## config.mk

```make
export PLATFORM = ihp-sg13g2
export DESIGN_NAME = path_sequencer
export DESIGN_NICKNAME = d
export VERILOG_FILES = /design/src/rtl/path_sequencer.sv
export SDC_FILE = /design/constraint.sdc
export NUM_CORES = 1
export LEC_CHECK = 0
export BUFFER_PORTS_ARGS = -buffer_cell sg13g2_buf_2
export CAP_MARGIN = 0
export CORE_MARGIN = 22
export CORE_UTILIZATION = 50
export CTS_CLUSTER_DIAMETER = 120
export DETAILED_ROUTE_END_ITERATION = 8
export PLACE_DENSITY = 0.74
export SYNTH_ARGS = -nofsm -noshare
export SYNTH_HDL_FRONTEND = slang
export SYNTH_SLANG_ARGS = --single-unit
```

## constraint.sdc

```tcl
create_clock -name clk -period 2.25 [get_ports clk]
set_input_delay 0.45 -clock clk [delete_from_list [all_inputs] [get_ports clk]]
set_output_delay 0.45 -clock clk [all_outputs]
set_load 0.05 [all_outputs]
```

## src/rtl/path_sequencer.sv

```systemverilog
// rtl/path_sequencer.sv - CPU-loaded path buffer dispatching node IDs over valid/ready
module path_sequencer #(
    parameter int          MAX_NODES  = 16,
    parameter int          NODE_W     = 5,
    parameter logic [31:0] NODE_ADR   = 32'h0200_0008,
    parameter logic [31:0] CTRL_ADR   = 32'h0200_000C,
    parameter logic [31:0] STATUS_ADR = 32'h0200_0010
) (
    input  logic              clk,
    input  logic              reset,
    input  logic              MemWrite,
    input  logic [31:0]       DataAdr,
    input  logic [31:0]       WriteData,
    output logic [31:0]       ReadData,
    output logic [NODE_W-1:0] node_id,
    output logic              node_valid,
    input  logic              node_ready,
    output logic              node_last,
    output logic              busy,
    output logic              path_done,
    output logic              overflow
);

    localparam int PTR_W = $clog2(MAX_NODES);
    localparam int CNT_W = PTR_W + 1;

    typedef enum logic [1:0] {
        S_LOAD = 2'd0,
        S_RUN  = 2'd1,
        S_DONE = 2'd2
    } state_e;

    state_e              state_q;
    logic [CNT_W-1:0]    count_q;
    logic [PTR_W-1:0]    rd_ptr_q;
    logic                overflow_q;
    logic                node_valid_q;
    logic                node_last_q;
    logic                busy_q;
    logic                path_done_q;
    logic [NODE_W-1:0]   node_id_q;
    logic [NODE_W-1:0]   buf_q [MAX_NODES];

    logic                node_wr;
    logic                ctrl_wr;
    logic                commit;
    logic                abort;
    logic                buf_full;
    logic                handshake;
    logic [PTR_W-1:0]    rd_ptr_inc;
    logic [CNT_W-1:0]    last_idx;
    logic [31:0]         status_word;

    assign node_wr    = MemWrite && (DataAdr == NODE_ADR);
    assign ctrl_wr    = MemWrite && (DataAdr == CTRL_ADR);
    // The full data word is compared so that e.g. 0x101 is not mistaken for a commit
    assign commit     = ctrl_wr && (WriteData == 32'd1);
    assign abort      = ctrl_wr && (WriteData == 32'd2);
    assign buf_full   = (count_q == CNT_W'(MAX_NODES));
    assign handshake  = node_valid_q && node_ready;
    assign rd_ptr_inc = rd_ptr_q + PTR_W'(1);
    assign last_idx   = count_q - CNT_W'(1);

    // Path storage: nodes are appended only while loading and not yet full
    always_ff @(posedge clk) begin
        if (state_q == S_LOAD && node_wr && !buf_full) begin
            buf_q[count_q[PTR_W-1:0]] <= WriteData[NODE_W-1:0];
        end
    end

    // Load/run/done sequencer with all dispatch outputs registered
    always_ff @(posedge clk) begin
        if (reset) begin
            state_q      <= S_LOAD;
            count_q      <= '0;
            rd_ptr_q     <= '0;
            overflow_q   <= 1'b0;
            node_valid_q <= 1'b0;
            node_last_q  <= 1'b0;
            busy_q       <= 1'b0;
            path_done_q  <= 1'b0;
            node_id_q    <= '0;
        end else if (abort) begin
            // Abort wins over a handshake in the same cycle: no DONE, no pulse
            state_q      <= S_LOAD;
            count_q      <= '0;
            rd_ptr_q     <= '0;
            overflow_q   <= 1'b0;
            node_valid_q <= 1'b0;
            node_last_q  <= 1'b0;
            busy_q       <= 1'b0;
            path_done_q  <= 1'b0;
        end else begin
            path_done_q <= 1'b0;
            case (state_q)
                S_LOAD: begin
                    if (node_wr) begin
                        if (buf_full) begin
                            overflow_q <= 1'b1;
                        end else begin
                            count_q <= count_q + CNT_W'(1);
                        end
                    end else if (commit) begin
                        rd_ptr_q <= '0;
                        if (count_q != '0) begin
                            state_q      <= S_RUN;
                            busy_q       <= 1'b1;
                            node_valid_q <= 1'b1;
                            node_id_q    <= buf_q[0];
                            node_last_q  <= (count_q == CNT_W'(1));
                        end else begin
                            state_q     <= S_DONE;
                            path_done_q <= 1'b1;
                        end
                    end
                end
                S_RUN: begin
                    if (node_wr) begin
                        overflow_q <= 1'b1;
                    end
                    if (handshake) begin
                        if (node_last_q) begin
                            state_q      <= S_DONE;
                            busy_q       <= 1'b0;
                            node_valid_q <= 1'b0;
                            node_last_q  <= 1'b0;
                            path_done_q  <= 1'b1;
                        end else begin
                            // Preload the following node so accepts can go back to back
                            rd_ptr_q    <= rd_ptr_inc;
                            node_id_q   <= buf_q[rd_ptr_inc];
                            node_last_q <= ({1'b0, rd_ptr_inc} == last_idx);
                        end
                    end
                end
                S_DONE: begin
                    state_q  <= S_LOAD;
                    count_q  <= '0;
                    rd_ptr_q <= '0;
                end
                default: begin
                    state_q <= S_LOAD;
                end
            endcase
        end
    end

    // Status word, visible only when the status address is presented
    always_comb begin
        status_word        = '0;
        status_word[0]     = busy_q;
        status_word[1]     = overflow_q;
        status_word[2]     = (state_q == S_DONE);
        status_word[12:8]  = 5'(count_q);
        status_word[20:16] = 5'(rd_ptr_q);
        ReadData           = (DataAdr == STATUS_ADR) ? status_word : 32'd0;
    end

    assign node_id    = node_id_q;
    assign node_valid = node_valid_q;
    assign node_last  = node_last_q;
    assign busy       = busy_q;
    assign path_done  = path_done_q;
    assign overflow   = overflow_q;

endmodule

```

==> Word-level counts from Yosys, hierarchy flattened <==
Memory sizes are Yosys's and may differ from the RTL's.
Index checks and enable logic that the tools add are counted.
Widths: inputs -> output; s select.
{ "op_classes": {"n_div": 0, "order_cmp": 0, "reduce_logical": 21, "add_sub_neg": 3, "n_shift": 0, "bitwise_logic": 1, "muxes": 45, "n_eq_ne": 20, "multipliers": 0} }
{ "op_table": {"columns": ["operator", "count"], "rows": [
  ["$eq 32x26->1 const B", 3],
  ["$mux 5", 7],
  ["$eq 32x1->1 const B", 1],
  ["$eq 32x2->1 const B", 1],
  ["$mux 1", 20],
  ["$mux 20", 1],
  ["$pmux 5 s2", 2],
  ["$ne 2x2->1 const B", 9],
  ["$mux 4", 4],
  ["$pmux 4 s3", 1],
  ["$mux 2", 5],
  ["$reduce_and 5->1", 2],
  ["$pmux 1 s2", 4],
  ["$reduce_and 4->1", 2],
  ["$logic_and 1x1->1", 7],
  ["$reduce_and 7->1", 1],
  ["$reduce_and 6->1", 1],
  ["$add 5x1->5 const B", 1],
  ["$eq 4x5->1", 1],
  ["$eq 5x1->1 const B", 1],
  ["$eq 5x5->1 const B", 1],
  ["$reduce_bool 5->1", 1],
  ["$sub 5x1->5 const B", 1],
  ["$add 4x1->4 const B", 1],
  ["11 further kinds", 12]
]} }
{ "totals": {"n_memories": 1, "latch_bits": 0, "rom_bits": 0, "ff_bits": 20, "out_inout_bits": 42, "inputBits": 68, "mem_bits_rw": 80} }
{ "mem_list": {"columns": ["memory", "depth", "width", "rd", "rd_clocked_by_memory_dff", "wr", "line_no", "text"], "rows": [
  ["buf_q", 16, 5, 2, 0, 1, "42", "logic [NODE_W-1:0] buf_q [MAX_NODES];"]
]} }

==> Logic depth before layout (Yosys ltp) <==
{ "logic_depth": {"depth_word": 6, "ltp_mapped": 10, "ltp_nobuf": 7} }

==> Least setup slack after synthesis <==
No wires, ideal clock.
{ "synth_path": {"path_type": "in2out", "startpoint": "input port DataAdr[17]", "endpoint": "output port ReadData[10]", "arrival_time_ns": 1.466, "n_path_buf": 1, "setup_slack_ns": 0.334, "t_required_ns": 1.800, "cell_stages": 6, "cell_sequence": "nor4_2 -> nand4_1 -> nor4_2 -> and2_1 -> buf_1 -> and2_1"} }
{ "synth_between": {"elab_chain_cells": 2} }
{ "synth_rtl": {"columns": ["element", "line_no", "text"], "rows": [
  ["start: declaration", "12", "input logic [31:0] DataAdr,"],
  ["$eq 32x26->1", "156", "ReadData = (DataAdr == STATUS_ADR) ? status_word : 32'd0;"],
  ["$mux 20", "156", null],
  ["end: declaration", "14", "output logic [31:0] ReadData,"]
]} }
Every way passes these cells.

==> Final worst setup path <==
{ "layout_path": {"startpoint": "input port DataAdr[10]", "endpoint": "output port ReadData[16]"} }
Same word-level chain as after synthesis.

==> out/metrics.csv <==
metric,value,unit
drtPass1Iterations,4,
portBuffers,89,
regArea,4900,um^2
grt_max_degree,17,
finalHoldViolCount,0,
min_period_over_period,92.3,%
ys.flop_type,dfrbpq_1,
die_area,33700,um^2
drv_cap,0,
reg2reg_slack,0.53,ns
n_antenna_cell,0,
synth_area,9740,um^2
wl_metal4,505,um
power_density,344,nW/um^2
netlist_instances,474,
yosysSeqAreaShare,50.3,%
holdCritPathClass,flip-flop to flip-flop,
drive_above_1_share,18.8,%
ant_nets,0,
fin_skew,0.00593,ns
total_power,4.17,mW
synth_area_leaders,"dfrbpq_1 (50%), mux2_1 (16%), mux4_1 (8.2%)",
synth.largest_area_cell,dfrbpq_1,
coreArea,18900,um^2
rsz0062_at_grt,false,
grt_pass1_wl,30900,um
worst_slew_pin_slew,0.387,ns
cts_setup_buffers,0,
cts-resized-gates,0,
antenna_found_initial,0,
setup.worst_path.start_class,input port,
share_seq_of_total_power,57.7,%
grt_pass1_vias,4199,
cts-root-buf,buf_8,
holdWs,0.300,ns
drv_slew,0,
htreeDepth,4,
avgSynthCellArea,20.6,um^2
clkPwrFrac,39.2,%
numCtsBuffers,17,
finalCriticalPeriod,2.08,ns
synthMostInstantiatedCell,dfrbpq_1,
crit_fanout,7,
n_fill_cell,921,
path_class,input port to output port,
start_util,51.4,%
hold_buffers,0,
dpl.hpwl,16100,um
num_rows,36,
cts_tree,built,
final_nets,751,
synth_seq_cells,100,
clk_path_buf_depth,2,
vias,3975,
setup-violations-final,0,
yosysUniqueCellTypes,33,
num_tap_cells,0,
die_y,184,um
synthesis.yosys.warnings,1,
clock_latency,0.30,ns
clkSinkCount,100,
slew-limit-headroom,84.6,%
gr-usage-all-layers,8.23,%
drc,0,
wl_metal2,11300,um
end_kind,output port,
wirelength,20300,um
multi_input_area,4320,um^2
area.growth.synth_to_final,24.4,%
ir_drop,7.38,mV
p_switching,645,uW
clk_pin_slew,0.03,ns
crit_required,1.80,ns
netlist_top_cells_count,"dfrbpq_1 (100), mux2_1 (84), buf_1 (56)",
grt-ovfl-total,0,
p_comb_share,3.1,%
io_pins,110,
route.metal3.wl,8540,um
die_w,184,um
power_leakage,499,nW
max_freq,481,MHz
p_int,3.52,mW
globalplace.congestion,0.527,
drt-wirelength-per-cell,29.3,um
viasPerCell,5.74,
synth_top_cell_area_share,50.3,%
drv_fanout,1,
violations,fanout limit,
drtIter0Drc,172,
cp.arrival,1.63,ns
swShare,15.5,%
status,"finished, violations left",
-- per-layer routing --
layer / track usage, % / vias to the layer above / part of all wire, %
Metal5: 0 / - / 0.14
Metal3: 12.3 / 89 / 42
Metal1: - / 2073 / -
Metal2: 21.7 / 1810 / 55
Metal4: 0 / 3 / 2.5
-- sequential cells by signal, summed over array words and instances, names as in the netlist --
signal / cells
path_done: 1
buf_q: 80
busy: 1
state_q: 2
rd_ptr_q: 4
node_last: 1
overflow: 1
count_q: 5
node_id: 5
-- stage by stage --
step	setup slack, ns	area [um^2]	cells	TNS [ns]	util (%)
6_report	0.172	12100	693	0	64.0
5_1_grt	0.0622	12100	693	0	64.0
3_3_place_gp	0.0747	11300	663	0	59.6
3_5_place_dp	-0.00428	11300	663	-0.00809	59.6
2_1_floorplan	0.334	10600	592	0	-
4_1_cts	0.0725	12100	692	0	63.9
-- power groups by stage --
stage	registers, mW	logic, mW	clock network (mW)
after detailed placement	2.43	0.122	0
after global placement	2.43	0.120	0
after global routing	2.40	0.141	1.72
after CTS	2.40	0.123	1.65
final	2.41	0.128	1.63
after floorplan	2.43	0.0771	0
-- layout make-up --
cell class | count | area share (%)
sequential | 100 | 40.4
clock inverter | 12 | 0.539
clock buffer | 17 | 6.19
inverter | 11 | 0.494
tie | 120 | 7.19
multi-input combinational | 302 | 35.7
timing repair buffer | 131 | 9.47
-- placed cells by master, fill, tap and decap left out, types with 2 or more instances in the layout --
master,synthesis,layout
a21oi_1,16,16
a22oi_1,2,2
and2_1,16,16
and3_1,2,2
and4_1,4,4
buf_1,56,34
buf_16,0,16
buf_2,1,95
buf_8,0,2
dfrbpq_1,100,100
inv_1,11,23
mux2_1,84,84
mux4_1,21,21
nand2_1,18,18
nand2b_1,13,13
nand3_1,12,12
nand3b_1,2,2
nand4_1,9,9
nor2_1,20,20
nor2_2,7,7
nor2b_1,8,8
nor3_1,10,10
nor3_2,4,4
nor4_1,12,12
nor4_2,5,5
o21ai_1,10,10
or2_1,7,7
or3_1,6,6
or4_1,2,2
tiehi,1,100
tielo,1,20
xnor2_1,7,7
xor2_1,4,4
-- cell families (layout without fill, tap and decap cells) --
group | after synthesis | count (layout) | synth area share (%)
simple gates | 157 | 157 | 16.1
mux | 105 | 105 | 23.9
flops | 100 | 100 | 50.3
buf+inv | 70 | 171 | 5.18
compound gates | 29 | 29 | 2.79
xor+xnor | 11 | 11 | 1.64
other cells | 2 | 120 | 0.149
-- critical path, stage by stage --
cell	delay (ns)
buf_2	0.06
nor4_2	0.14
nand4_1	0.23
nor4_2	0.20
and2_1	0.20
buf_8	0.12
and2_1	0.09
buf_2	0.15
-- path summary, 6_finish.rpt --
kind	from	to	cells past startpoint
setup / recovery	DataAdr[10]	ReadData[16]	8
hold / removal	buf_q[0][0]$_DFFE_PP_	buf_q[0][0]$_DFFE_PP_	2
setup reg to reg	count_q[2]$_SDFFE_PP0P_	node_id[1]$_SDFFE_PP0P_	7
hold reg to reg	buf_q[0][0]$_DFFE_PP_	buf_q[0][0]$_DFFE_PP_	2
No activity file was read; power rests on OpenSTA's default activity.
